### src/rtl/interrupt_controller_pkg.sv
`default_nettype none
// ============================================================================
// Module      : interrupt_controller_pkg
// Description : Shared definitions for the interrupt controller. It holds the
//               FSM state encoding, the cause encoding, the default handler
//               vectors and the scheduler timer width.
// Revision    : 1.0 - initial release
// ============================================================================
package interrupt_controller_pkg;

  typedef enum logic [1:0] {
    ST_IDLE    = 2'd0,
    ST_REQ     = 2'd1,
    ST_SERVICE = 2'd2
  } state_t;

  localparam logic [1:0] CAUSE_NONE  = 2'b00;
  localparam logic [1:0] CAUSE_TIMER = 2'b01;
  localparam logic [1:0] CAUSE_KEY   = 2'b10;

  localparam logic [17:0] DEFAULT_SCHED_VEC = 18'd9636;
  localparam logic [17:0] DEFAULT_KEY_VEC   = 18'd9700;

  // The counter is wide enough for periods up to 2^24 cycles.
  localparam int TIMER_W = 24;

endpackage
`default_nettype wire

### src/rtl/sched_timer.sv
`default_nettype none
// ============================================================================
// Module      : sched_timer
// Description : Free-running reload down-counter. It loads PERIOD-1, counts
//               down once per cycle and raises a one-cycle expiry pulse while
//               the count is zero. It reloads on that same cycle.
// Ports       : clock  - system clock
//               reset  - async active-high reset (count reloads)
//               expiry - one-cycle pulse, once every PERIOD cycles
// Revision    : 1.0 - initial release
// ============================================================================
module sched_timer
  import interrupt_controller_pkg::*;
#(
  parameter int PERIOD = 262144
) (
  input  logic clock,
  input  logic reset,
  output logic expiry
);

  localparam logic [TIMER_W-1:0] RELOAD = TIMER_W'(PERIOD - 1);

  logic [TIMER_W-1:0] count;

  always_ff @(posedge clock or posedge reset) begin
    if (reset) begin
      count <= RELOAD;
    end else if (count == '0) begin
      count <= RELOAD;
    end else begin
      count <= count - TIMER_W'(1);
    end
  end

  assign expiry = (count == '0);

endmodule
`default_nettype wire

### src/rtl/interrupt_controller.sv
`default_nettype none
// ============================================================================
// Module      : interrupt_controller
// Description : Two-source (scheduler timer, keyboard) interrupt controller
//               using an IDLE/REQ/SERVICE handshake with the control unit. A
//               taken request latches its winner, and the timer beats the
//               keyboard. The interrupt controller does not nest requests.
//               Events that arrive while a request is in progress only set
//               pending flags.
// Config      : ICTRL_KEY_IRQ_EN - when defined, the keyboard source is
//               built. When undefined, key_sample is ignored and pending[1]
//               stays 0.
// Ports       : clock, reset   - clock, async active-high reset
//               irq_enable     - global enable, gates IDLE -> REQ only
//               key_sample     - keyboard toggle flag (asynchronous)
//               ack / eoi      - vector taken / handler finished
//               interrupt      - request to control unit (state REQ)
//               vector[17:0]   - latched handler address
//               cause[1:0]     - latched source, 00 while idle
//               pending[1:0]   - {key, timer} pending flags
//               in_service     - handler active (state SERVICE)
// Revision    : 1.0 - initial release
// ============================================================================
module interrupt_controller
  import interrupt_controller_pkg::*;
#(
  parameter int          TIMER_PERIOD = 262144,
  parameter logic [17:0] SCHED_VEC    = DEFAULT_SCHED_VEC,
  parameter logic [17:0] KEY_VEC      = DEFAULT_KEY_VEC
) (
  input  logic        clock,
  input  logic        reset,
  input  logic        irq_enable,
  input  logic        key_sample,
  input  logic        ack,
  input  logic        eoi,
  output logic        interrupt,
  output logic [17:0] vector,
  output logic [1:0]  cause,
  output logic [1:0]  pending,
  output logic        in_service
);

  state_t      state, state_next;
  logic        timer_exp;
  logic        key_event;
  logic [1:0]  pend_q, pend_next, pend_clr;
  logic        src_key_q;      // latched winner: 0 timer, 1 key
  logic [17:0] vec_q;
  logic        take, accept;

  sched_timer #(
    .PERIOD (TIMER_PERIOD)
  ) u_sched_timer (
    .clock  (clock),
    .reset  (reset),
    .expiry (timer_exp)
  );

`ifdef ICTRL_KEY_IRQ_EN
  logic       sync1, sync2, key_prev;
  logic [1:0] settle;

  // The edge detector stays muted until the synchronizer holds only
  // post-reset samples. A key_sample that is high at release therefore
  // does not count as an event.
  always_ff @(posedge clock or posedge reset) begin
    if (reset) begin
      sync1    <= 1'b0;
      sync2    <= 1'b0;
      key_prev <= 1'b0;
      settle   <= 2'd0;
    end else begin
      sync1    <= key_sample;
      sync2    <= sync1;
      key_prev <= sync2;
      if (settle != 2'd3) begin
        settle <= settle + 2'd1;
      end
    end
  end

  assign key_event = (settle == 2'd3) && (sync2 ^ key_prev);
`else
  logic unused_key_sample;
  assign unused_key_sample = key_sample;
  assign key_event         = 1'b0;
`endif

  always_comb begin
    state_next = state;
    take       = 1'b0;
    accept     = 1'b0;
    case (state)
      ST_IDLE: begin
        if (irq_enable && (pend_q != 2'b00)) begin
          state_next = ST_REQ;
          take       = 1'b1;
        end
      end
      ST_REQ: begin
        if (ack) begin
          state_next = ST_SERVICE;
          accept     = 1'b1;
        end
      end
      ST_SERVICE: begin
        if (eoi) begin
          state_next = ST_IDLE;
        end
      end
      default: state_next = ST_IDLE;
    endcase
  end

  // The accepted source clears its flag. An event of the same source in
  // that same cycle re-sets the flag, because the set term is ORed in last.
  assign pend_clr  = accept ? (src_key_q ? 2'b10 : 2'b01) : 2'b00;
  assign pend_next = {key_event, timer_exp} | (pend_q & ~pend_clr);

  always_ff @(posedge clock or posedge reset) begin
    if (reset) begin
      state     <= ST_IDLE;
      pend_q    <= 2'b00;
      src_key_q <= 1'b0;
      vec_q     <= SCHED_VEC;
    end else begin
      state  <= state_next;
      pend_q <= pend_next;
      if (take) begin
        // The key source wins only when the timer flag is clear.
        src_key_q <= ~pend_q[0];
        vec_q     <= pend_q[0] ? SCHED_VEC : KEY_VEC;
      end
    end
  end

  assign interrupt  = (state == ST_REQ);
  assign in_service = (state == ST_SERVICE);
  assign pending    = pend_q;
  assign vector     = vec_q;
  assign cause      = (state == ST_IDLE) ? CAUSE_NONE
                    : (src_key_q ? CAUSE_KEY : CAUSE_TIMER);

endmodule
`default_nettype wire

### config.mk
export PLATFORM = ihp-sg13g2
export DESIGN_NAME = interrupt_controller
export DESIGN_NICKNAME = d
export VERILOG_FILES = /design/src/rtl/interrupt_controller_pkg.sv /design/src/rtl/sched_timer.sv /design/src/rtl/interrupt_controller.sv
export SDC_FILE = /design/constraint.sdc
export NUM_CORES = 1
export LEC_CHECK = 0
export BUFFER_PORTS_ARGS = -buffer_cell sg13g2_buf_2
export CAP_MARGIN = 40
export CELL_PAD_IN_SITES_DETAIL_PLACEMENT = 1
export CELL_PAD_IN_SITES_GLOBAL_PLACEMENT = 2
export CORE_MARGIN = 20
export CORE_UTILIZATION = 39
export DETAILED_ROUTE_END_ITERATION = 6
export GPL_ROUTABILITY_DRIVEN = 0
export PLACE_DENSITY_LB_ADDON = 0.1
export SLEW_MARGIN = 0
export SYNTH_ARGS = -nofsm -noshare
export SYNTH_HDL_FRONTEND = slang
export SYNTH_SLANG_ARGS = --single-unit
### constraint.sdc
create_clock -name clock -period 3.4 [get_ports clock]
set_input_delay 0.34 -clock clock [delete_from_list [all_inputs] [get_ports clock]]
set_output_delay 0.34 -clock clock [all_outputs]
set_load 0.02 [all_outputs]
==> metrics.md, run 1 <==
| Metric | Value |
|---|---|
| Status | finished clean |
| Worst R2R Path Depth | 5 |
| Max layer used | Metal4 |
| Pwr per Cell Area | between 200 and 300 nW/um^2 |
| Port bufs | 11 |
| Die Ht | 120 um |
| Leakage | ~200 nW |
| Synthesis-stage register bit count | 29 |
| Total negative slack | 0 ns |
| Pins over their fanout limit | 0 |
| Pre-Repair DR Iteration Count | 4 |
| Leading area contributor after synthesis | dfrbpq_1 |
| GRT overflow | 0 |
| Max_cap viols | 0 |
| Tapcells | 0 |
| Final worst path period need | about 1.4 ns |
| Ant diodes | 0 |
| Slew Limit Fails | 0 |
| Layout Skew | roughly 0.0025 ns |
| CTS root buf | buf_4 |
| Most frequent cells in the layout | dfrbpq_1, nor2_1, xnor2_1 |
| Unrepaired setup endpoints after global routing | false |
| Cts hold-fix bufs | 0 |
| Pin count of the biggest net entering global routing | 9 |
| Global-route wire length before repair | around 6400 um |
| DRT Wirelength | ~3900 um |
| DP Wirelength | between 3000 and 4000 um |
| CTS max path bufs | 2 |
| Initial DRC Count | 25 |
| Sequential area share after synthesis | 0.568 |
| Post-CTS Setup Repair Bufs | 0 |
| Final hold violations | 0 |
| Tot GR Track Use | 0.0423 |
| Period Utilization, post-route | 0.400 |
| H-tree levels | 3 |
| Synth top area cells | dfrbpq_1, xnor2_1, buf_1 |
| Antenna violations before repair | 0 |
| Area grow syn2layout | 10.4% |
| Unique cell type count in the Yosys netlist | 24 |
| Multi-input combinational cell area | between 800 and 900 sq um |
| Number of global-route vias before repair | 1000 |
| Share of cells above drive strength 1 | 0.134 |
| TritonCTS clock tree | done |
| DP Cell Count | between 150 and 200 |
| Clk Latency, worst-skew pair | roughly 0.22 ns |
| Post-synthesis instance area | between 2000 and 3000 sq um |
| Effective utilization at floorplan | 0.415 |
| Setup violations, final | 0 |
| Post-place setup slack | slightly above 2 ns |
| CP Data Required Time | roughly 3.5 ns |
| # clock sinks | 29 |
| CTS buffer count | 9 |
| Post-DR vias/cell | roughly 5.5 |
| Hold Crit Class | reg -> reg |
| Die area | roughly 14000 sq um |
| # resized after CTS | 0 |
| Fill cell count | approximately 410 |
| Final worst slack | between 2 and 2.5 ns |
| Relative slew slack | 0.889 |
| Core area | 6020 sq um |
| Yosys top cell area share | 0.568 |
| Cells after synthesis | ~140 |
| Nets | ~170 |
| Arrival @ worst endpoint | around 1.5 ns |
| Ys Warns | 1 |
| FP Rows | 20 |
| Wire length on Metal4 | about 40 um |
| CP Max Fanout | 5 |
| Final Non-Filler Cells | 164 |
| Routed wl Metal3 | 1790 um |
| Wirelength per Cell | ~24 um |
| Measured slew at the worst slew-check pin | approximately 0.28 ns |
| Metal2 WL | 2040 um |
| Hold path cells | 1 |
| Register Area | around 1400 sq um |
| Fmax | 735 MHz |
| Post-synthesis area per instance | between 15 and 20 sq um |
| Leading cell type in the layout, fill and taps excluded | dfrbpq_1 |
| Worst setup SP type | flip-flop |
| Crit Path Class | reg -> reg |
| Placed cell area | 2620 sq um |
| # DRC | 0 |
| Maximum VDD drop | 4.71 mV |
| Die Width | about 120 um |
| Post-route ant nets | 0 |
| Fin area | 2760 sq um |
| DR vias | 906 |
| Critical Path End Type | flip-flop |
| I/O Pins | 30 |
| Clock transition at path regs | about 0.04 ns |
## metrics by stage
step | hold WS [ns] | power [mW] | utilization
after detailed placement | 0.267 | 0.555 | 0.434
final | 0.282 | 0.730 | 0.459
after global routing | 0.294 | 0.759 | 0.459
after floorplan | 0.253 | 0.534 | -
after CTS | 0.284 | 0.736 | 0.459
after global placement | 0.268 | 0.554 | 0.434
## worst max-delay path, cell delays in order, from the launching register on
cell and delay, ns:
dfrbpq_1 0.22, nand4_1 0.23, nor4_2 0.32, buf_1 0.18
and2_1 0.13, mux2_1 0.17
## routing by layer
metal / track usage / up-vias
Metal1: - / 498
Metal2: 0.106 / 402
Metal3: 0.0681 / 6
Metal4: 0 / 0
Metal5: 0 / -
## layout make-up
| type | instances | area share |
|---|---|---|
| clock buffers | 9 | 0.0473 |
| inverters | 7 | 0.0138 |
| repair buffers | 16 | 0.0492 |
| flip-flops and latches | 29 | 0.514 |
| clock inverters | 3 | 0.00591 |
| multi-input cells | 83 | 0.325 |
| tie cells | 17 | 0.0446 |
## path summary, 6_finish.rpt
path / start / endpoint / slack [ns]
setup / recovery: u_sched_timer.count[2] / u_sched_timer.count[22] / 2.04
hold / removal: u_sched_timer.count[14] / u_sched_timer.count[14] / 0.28
setup reg to reg: u_sched_timer.count[2] / u_sched_timer.count[22] / 2.04
hold reg to reg: u_sched_timer.count[14] / u_sched_timer.count[14] / 0.28
max in group asynchronous: reset / u_sched_timer.count[16] / 2.56
min in group asynchronous: reset / vector[6] / 0.39
## sequential cells by signal, summed over array words and instances, names as in the netlist
register / cells
u_sched_timer.count: 24
vector: 1
state: 2
pending: 2
## cell usage after synthesis
| library cell | count |
|---|---|
| nor4_2 | 1 |
| tiehi | 1 |
| xor2_1 | 5 |
| nand4_1 | 8 |
| and2_1 | 4 |
| o21ai_1 | 3 |
| inv_1 | 7 |
| nor2b_1 | 3 |
| a21oi_1 | 5 |
| nor2_1 | 12 |
| buf_1 | 18 |
| or2_1 | 1 |
| xnor2_1 | 12 |
| or4_1 | 1 |
| tielo | 1 |
| nor4_1 | 1 |
| nand2_1 | 9 |
| dfrbpq_1 | 29 |
| nand3_1 | 8 |
| and3_1 | 1 |
| nand2b_1 | 2 |
| nor3_2 | 1 |
| nor3_1 | 1 |
| mux2_1 | 5 |
## logic make-up (layout without fill, tap and decap cells)
family,after synthesis,after routing,share of synthesized area
AO/OA/AOI/OAI,8,8,0.0290
AND/OR/NAND/NOR,53,53,0.195
buffers and inverters,25,35,0.0674
XOR/XNOR,17,17,0.0986
other,2,17,0.00580
flip-flops,29,29,0.568
multiplexers,5,5,0.0363
## report_power, final
part	total (mW)	switching, mW	internal (mW)
Combinational	0.0681	0.0436	0.0245
Sequential	0.483	0.00795	0.475
Clock	0.179	0.0801	0.0991
Total	0.730	0.132	0.598
(Power assumes the default switching activity.)
==> run 2: changes to the inputs <==
--- a/config.mk
+++ b/config.mk
@@ -10,7 +10,7 @@
 export CELL_PAD_IN_SITES_DETAIL_PLACEMENT = 1
 export CELL_PAD_IN_SITES_GLOBAL_PLACEMENT = 2
 export CORE_MARGIN = 20
-export CORE_UTILIZATION = 39
+export CORE_UTILIZATION = 36
 export DETAILED_ROUTE_END_ITERATION = 6
 export GPL_ROUTABILITY_DRIVEN = 0
 export PLACE_DENSITY_LB_ADDON = 0.1
==> constraint.sdc (replaced) <==
create_clock -name clock -period 1.35 [get_ports clock]
set_input_delay 0.135 -clock clock [delete_from_list [all_inputs] [get_ports clock]]
set_output_delay 0.135 -clock clock [all_outputs]
set_load 0.02 [all_outputs]
==> metrics.md, run 2 (same netlist as run 1, synthesis figures left out) <==
| Metric | Value |
|---|---|
| Finished Core Util | 0.425 |
| Pre-Repair DR Iteration Count | 4 |
| I/O Pins | 30 |
| Multi-input combinational cell area | about 900 sq um |
| Post-route ant nets | 0 |
| Cts hold-fix bufs | 0 |
| Effective utilization at floorplan | 0.380 |
| Hold Crit Class | in -> reg |
| CP Data Required Time | roughly 1.5 ns |
| Status | finished clean |
| Pin count of the biggest net entering global routing | 9 |
| Core area | between 6000 and 7000 sq um |
| CTS root buf | buf_4 |
| Antenna violations before repair | 0 |
| Unrepaired setup endpoints after global routing | false |
| GRT overflow | 0 |
| Ant diodes | 0 |
| DP Wirelength | ~3000 um |
| Arrival @ worst endpoint | ~1.3 ns |
| Wirelength per Cell | around 23 um |
| Pwr per Cell Area | ~660 nW/um^2 |
| Port bufs | 11 |
| RR Startpoint | u_sched_timer.count[2] |
| Worst setup SP type | flip-flop |
| Period Utilization, post-route | 0.908 |
| Final worst path period need | 1.23 ns |
| Max_cap viols | 0 |
| Initial DRC Count | 16 |
| Layout Skew | ~0.0052 ns |
| Final hold violations | 0 |
| Nets | ~170 |
| Slew Limit Fails | 0 |
| Post-DR vias/cell | 5.73 |
| Reg with most FFs | u_sched_timer.count |
| Crit Path Class | reg -> reg |
| Measured slew at the worst slew-check pin | approximately 0.26 ns |
| Register Area | between 1000 and 1500 sq um |
| Setup crit start | u_sched_timer.count[2] |
| CP Max Fanout | 7 |
| Area grow syn2layout | 12.0% |
| CP endpoint | u_sched_timer.count[17] |
| Global-route wire length before repair | between 6000 and 7000 um |
| CTS buffer count | 9 |
| Die area | roughly 15000 sq um |
| Clock transition at path regs | around 0.04 ns |
| # clock sinks | 29 |
| R2r setup slk | 0.12 ns |
| Most frequent cells in the layout | dfrbpq_1, buf_2, nor2_1, xnor2_1, tielo |
| Tot GR Track Use | 0.0398 |
| DR vias | 969 |
| Share of cells above drive strength 1 | 0.142 |
| Max reg flops | 24 |
| Worst R2R Path Depth | 6 |
| TritonCTS clock tree | done |
| Number of global-route vias before repair | 1048 |
| Leading cell type in the layout, fill and taps excluded | dfrbpq_1 |
| CTS max path bufs | 2 |
| Tapcells | 0 |
| Die Ht | around 120 um |
| Relative slew slack | 0.898 |
| Post-CTS Setup Repair Bufs | 0 |
| Pins over their fanout limit | 0 |
| H-tree levels | 3 |
| Maximum VDD drop | between 4 and 5 mV |
| Setup violations, final | 0 |
| DRT Wirelength | 3950 um |
| Reg-to-Reg End | u_sched_timer.count[17] |
| Fmax | around 800 MHz |
| FP Rows | 21 |
| Clk Latency, worst-skew pair | about 0.22 ns |
| Leakage | 231 nW |
| Total negative slack | 0 ns |
| # resized after CTS | 0 |
| # DRC | 0 |
| Fill cell count | roughly 460 |
| Critical Path End Type | flip-flop |
| Die Width | approximately 120 um |
[run 2: cell count changes in the layout (fill, tap and decap cells not counted)]
cell   previous run  this run
buf_1             5         8
buf_2            11        13
[run 2: how the worst min path moves through the flow]
stage | cells after the start | end | startpoint
final | 3 | state[1] | eoi
after global routing | 3 | state[1] | eoi
after CTS | 3 | state[1] | eoi
after detailed placement | 1 | state[0] | state[1]
after global placement | 1 | state[0] | state[1]
after floorplan | 2 | state[1] | ack
[run 2: stage by stage]
stage | hold WS (ns) | setup slack [ns] | total power [mW] | area [sq um] | instances
after floorplan | 0.242 | 0.181 | 1.34 | 2610 | 154
after global placement | 0.268 | 0.143 | 1.40 | 2660 | 157
after detailed placement | 0.273 | 0.118 | 1.40 | 2660 | 157
after CTS | 0.102 | 0.0965 | 1.87 | 2800 | 169
after global routing | 0.107 | 0.00937 | 1.93 | 2800 | 169
final | 0.111 | 0.124 | 1.85 | 2800 | 169
[run 2: report_power, final]
group	internal [mW]	switching, mW	total (mW)
Clock	0.250	0.214	0.464
Combinational	0.0627	0.108	0.171
Sequential	1.20	0.0196	1.22
Total	1.51	0.342	1.85
[run 2: per-layer routing]
layer | wire [um] | up-vias | global-route usage | share of wire
Metal5 | 0 | - | 0 | 0
Metal4 | 31 | 0 | 0 | 0.0078
Metal3 | 1870 | 10 | 0.0646 | 0.47
Metal2 | 2050 | 450 | 0.0987 | 0.52
Metal1 | - | 509 | - | -
[run 2: critical path, cell delays in order, from the launching register on]
cell and delay [ns]:
dfrbpq_1 0.22, nand4_1 0.19, nor4_2 0.17, buf_1 0.18
buf_1 0.13, nand3_1 0.10, xnor2_1 0.11
[run 2: cell type report]
| class | instances | area share |
|---|---|---|
| sequential | 29 | 0.507 |
| timing repair buffer | 21 | 0.0628 |
| inverter | 7 | 0.0136 |
| clock inverter | 3 | 0.00583 |
| tie | 17 | 0.0440 |
| multi-input combinational | 83 | 0.320 |
| clock buffer | 9 | 0.0466 |
==> run 3: changes to the inputs <==
--- a/config.mk
+++ b/config.mk
@@ -10,10 +10,11 @@
 export CELL_PAD_IN_SITES_DETAIL_PLACEMENT = 1
 export CELL_PAD_IN_SITES_GLOBAL_PLACEMENT = 2
 export CORE_MARGIN = 20
-export CORE_UTILIZATION = 36
+export CORE_UTILIZATION = 33
 export DETAILED_ROUTE_END_ITERATION = 6
 export GPL_ROUTABILITY_DRIVEN = 0
 export PLACE_DENSITY_LB_ADDON = 0.1
+export REMOVE_ABC_BUFFERS = 1
 export SLEW_MARGIN = 0
 export SYNTH_ARGS = -nofsm -noshare
 export SYNTH_HDL_FRONTEND = slang
==> constraint.sdc (replaced) <==
create_clock -name clock -period 1 [get_ports clock]
set_input_delay 0.1 -clock clock [delete_from_list [all_inputs] [get_ports clock]]
set_output_delay 0.1 -clock clock [all_outputs]
set_load 0.02 [all_outputs]
==> metrics.md, run 3 (same netlist as run 1, synthesis figures left out) <==
| Metric | Value |
|---|---|
| # clock sinks | 29 |
| Relative slew slack | 0.924 |
| DR vias | slightly above 1000 |
| Measured slew at the worst slew-check pin | ~0.19 ns |
| TritonCTS clock tree | done |
| Max layer used | Metal4 |
| Leakage | approximately 260 nW |
| Routed wl Metal3 | approximately 1900 um |
| Global-route wire length before repair | 7270 um |
| Fmax | about 940 MHz |
| Register share of total power | 0.658 |
| Worst setup SP type | flip-flop |
| CP cell instances | nand4_1 -> nor4_2 -> buf_8 -> nand4_1 -> mux2_1 |
| Final Non-Filler Cells | ~190 |
| Post-route ant nets | 0 |
| Area grow syn2layout | 21.5% |
| Antenna violations before repair | 0 |
| # DRC | 0 |
| Tapcells | 0 |
| Comb power frac | 0.093 |
| Ant diodes | 0 |
| Wire length on Metal4 | 21 um |
| Max_cap viols | 0 |
| Pwr per Cell Area | around 800 nW/um^2 |
| Layout Skew | ~0.0028 ns |
| Switching share of total power | 0.184 |
| Most frequent cells in the layout | dfrbpq_1, buf_1, buf_2 |
| Leading cell type in the layout, fill and taps excluded | dfrbpq_1 |
| DRT Wirelength | between 4000 and 5000 um |
| Hold Crit Class | in -> reg |
| Die Width | approximately 130 um |
| Setup violations, final | 10 |
| Effective utilization at floorplan | 0.346 |
| GRT overflow | 0 |
| Pins over their fanout limit | 0 |
| Slew Limit Fails | 0 |
| Unrepaired setup endpoints after global routing | true |
| Wirelength per Cell | ~23 um |
| Crit Path Class | reg -> reg |
| Initial DRC Count | 25 |
| CP Max Fanout | 7 |
| CTS buffer count | 9 |
| CTS root buf | buf_4 |
| Net switching power | ~0.46 mW |
| CP Data Required Time | ~1.1 ns |
| FP Rows | 22 |
| Die Ht | roughly 130 um |
| Pin count of the biggest net entering global routing | 9 |
| Clock transition at path regs | about 0.04 ns |
| Worst R2R Path Depth | 5 |
| Violated checks | setup timing |
| Arrival @ worst endpoint | 1.17 ns |
| Most frequent cell on the critical path | nand4_1 |
| Total power | roughly 2.5 mW |
| Core area | between 7000 and 8000 sq um |
| Clk Latency, worst-skew pair | between 0.2 and 0.25 ns |
| Die area | about 16000 sq um |
| DP Cell Count | roughly 180 |
| Post-place setup slack | -0.141 ns |
| Port bufs | 11 |
| Tot GR Track Use | 0.0428 |
| Maximum VDD drop | 3.67 mV |
| Period Utilization, post-route | 1.07 |
| Max reg flops | 24 |
| DP Wirelength | 3490 um |
| Critical-path top delay cell | nor4_2 |
| Number of global-route vias before repair | between 1000 and 1500 |
| Post-DR vias/cell | 5.26 |
| Max stage delay on crit path | 0.20 ns |
| Nets | 198 |
| Status | finished with violations |
| Final hold violations | 0 |
| H-tree levels | 3 |
| Critical Path End Type | flip-flop |
| Final worst slack | -0.0668 ns |
| Total negative slack | -0.284 ns |
| Share of cells above drive strength 1 | 0.197 |
| Reg with most FFs | u_sched_timer.count |
| CTS max path bufs | 2 |
| Hold path cells | 3 |
| I/O Pins | 30 |
| Clock Power Share | 0.249 |
| Pre-Repair DR Iteration Count | 4 |
| Final worst path period need | roughly 1.1 ns |
| Metal2 WL | roughly 2600 um |
| P_int | about 2.0 mW |
[run 3: area by class of cell]
cell class / count / area, sq um
fillers: 508 / 4180
flip-flops and latches: 29 / 1420
repair buffers: 45 / 390
multi-input cells: 83 / 918
tie cells: 17 / 123
clock inverters: 3 / 16.3
clock buffers: 9 / 131
inverters: 7 / 38.1
[run 3: final timing paths]
kind	slack, ns	end	start
max	-0.07	u_sched_timer.count[18]	u_sched_timer.count[13]
min	0.07	state[1]	ack
max reg2reg	-0.07	u_sched_timer.count[18]	u_sched_timer.count[13]
min reg2reg	0.29	state[0]	state[1]
max in group asynchronous	0.55	u_sched_timer.count[9]	reset
min in group asynchronous	0.23	vector[6]	reset
[run 3: routing by layer]
| metal | global-route usage | vias up |
|---|---|---|
| Metal5 | 0 | - |
| Metal4 | 0 | 0 |
| Metal3 | 0.0673 | 5 |
| Metal2 | 0.109 | 446 |
| Metal1 | - | 564 |
[run 3: worst max-delay path, delay by kind of cell (launching register included)]
| kind | cells | cell delay [ns] |
|---|---|---|
| buf+inv | 1 | 0.13 |
| flops | 1 | 0.19 |
| mux | 1 | 0.16 |
| simple gates | 3 | 0.47 |
[run 3: through the flow]
stage          hold slack, ns  instance area, sq um   util
2_1_floorplan           0.207                  2480      -
6_report               0.0671                  3040  0.421
5_1_grt                0.0599                  3040  0.421
3_5_place_dp            0.273                  2810  0.389
4_1_cts                0.0651                  2990  0.414
3_3_place_gp            0.262                  2810  0.389
[run 3: power by group through the flow]
stage | Combinational (mW) | Sequential (mW) | Clock, mW
4_1_cts | 0.236 | 1.64 | 0.640
2_1_floorplan | 0.142 | 1.66 | 0
3_5_place_dp | 0.235 | 1.66 | 0
5_1_grt | 0.261 | 1.65 | 0.692
3_3_place_gp | 0.231 | 1.66 | 0
6_report | 0.232 | 1.64 | 0.621
[run 3: what timing repair did]
action / in CTS / in global routing
pin swaps: 10 / 3
hold buffers: 0 / 0
endpoints found under the setup margin: 17 / 18
setup buffers: 3 / 2
hold endpoints to repair: 0 / 0
resized for setup: 4 / 8
cloned: 0 / 0
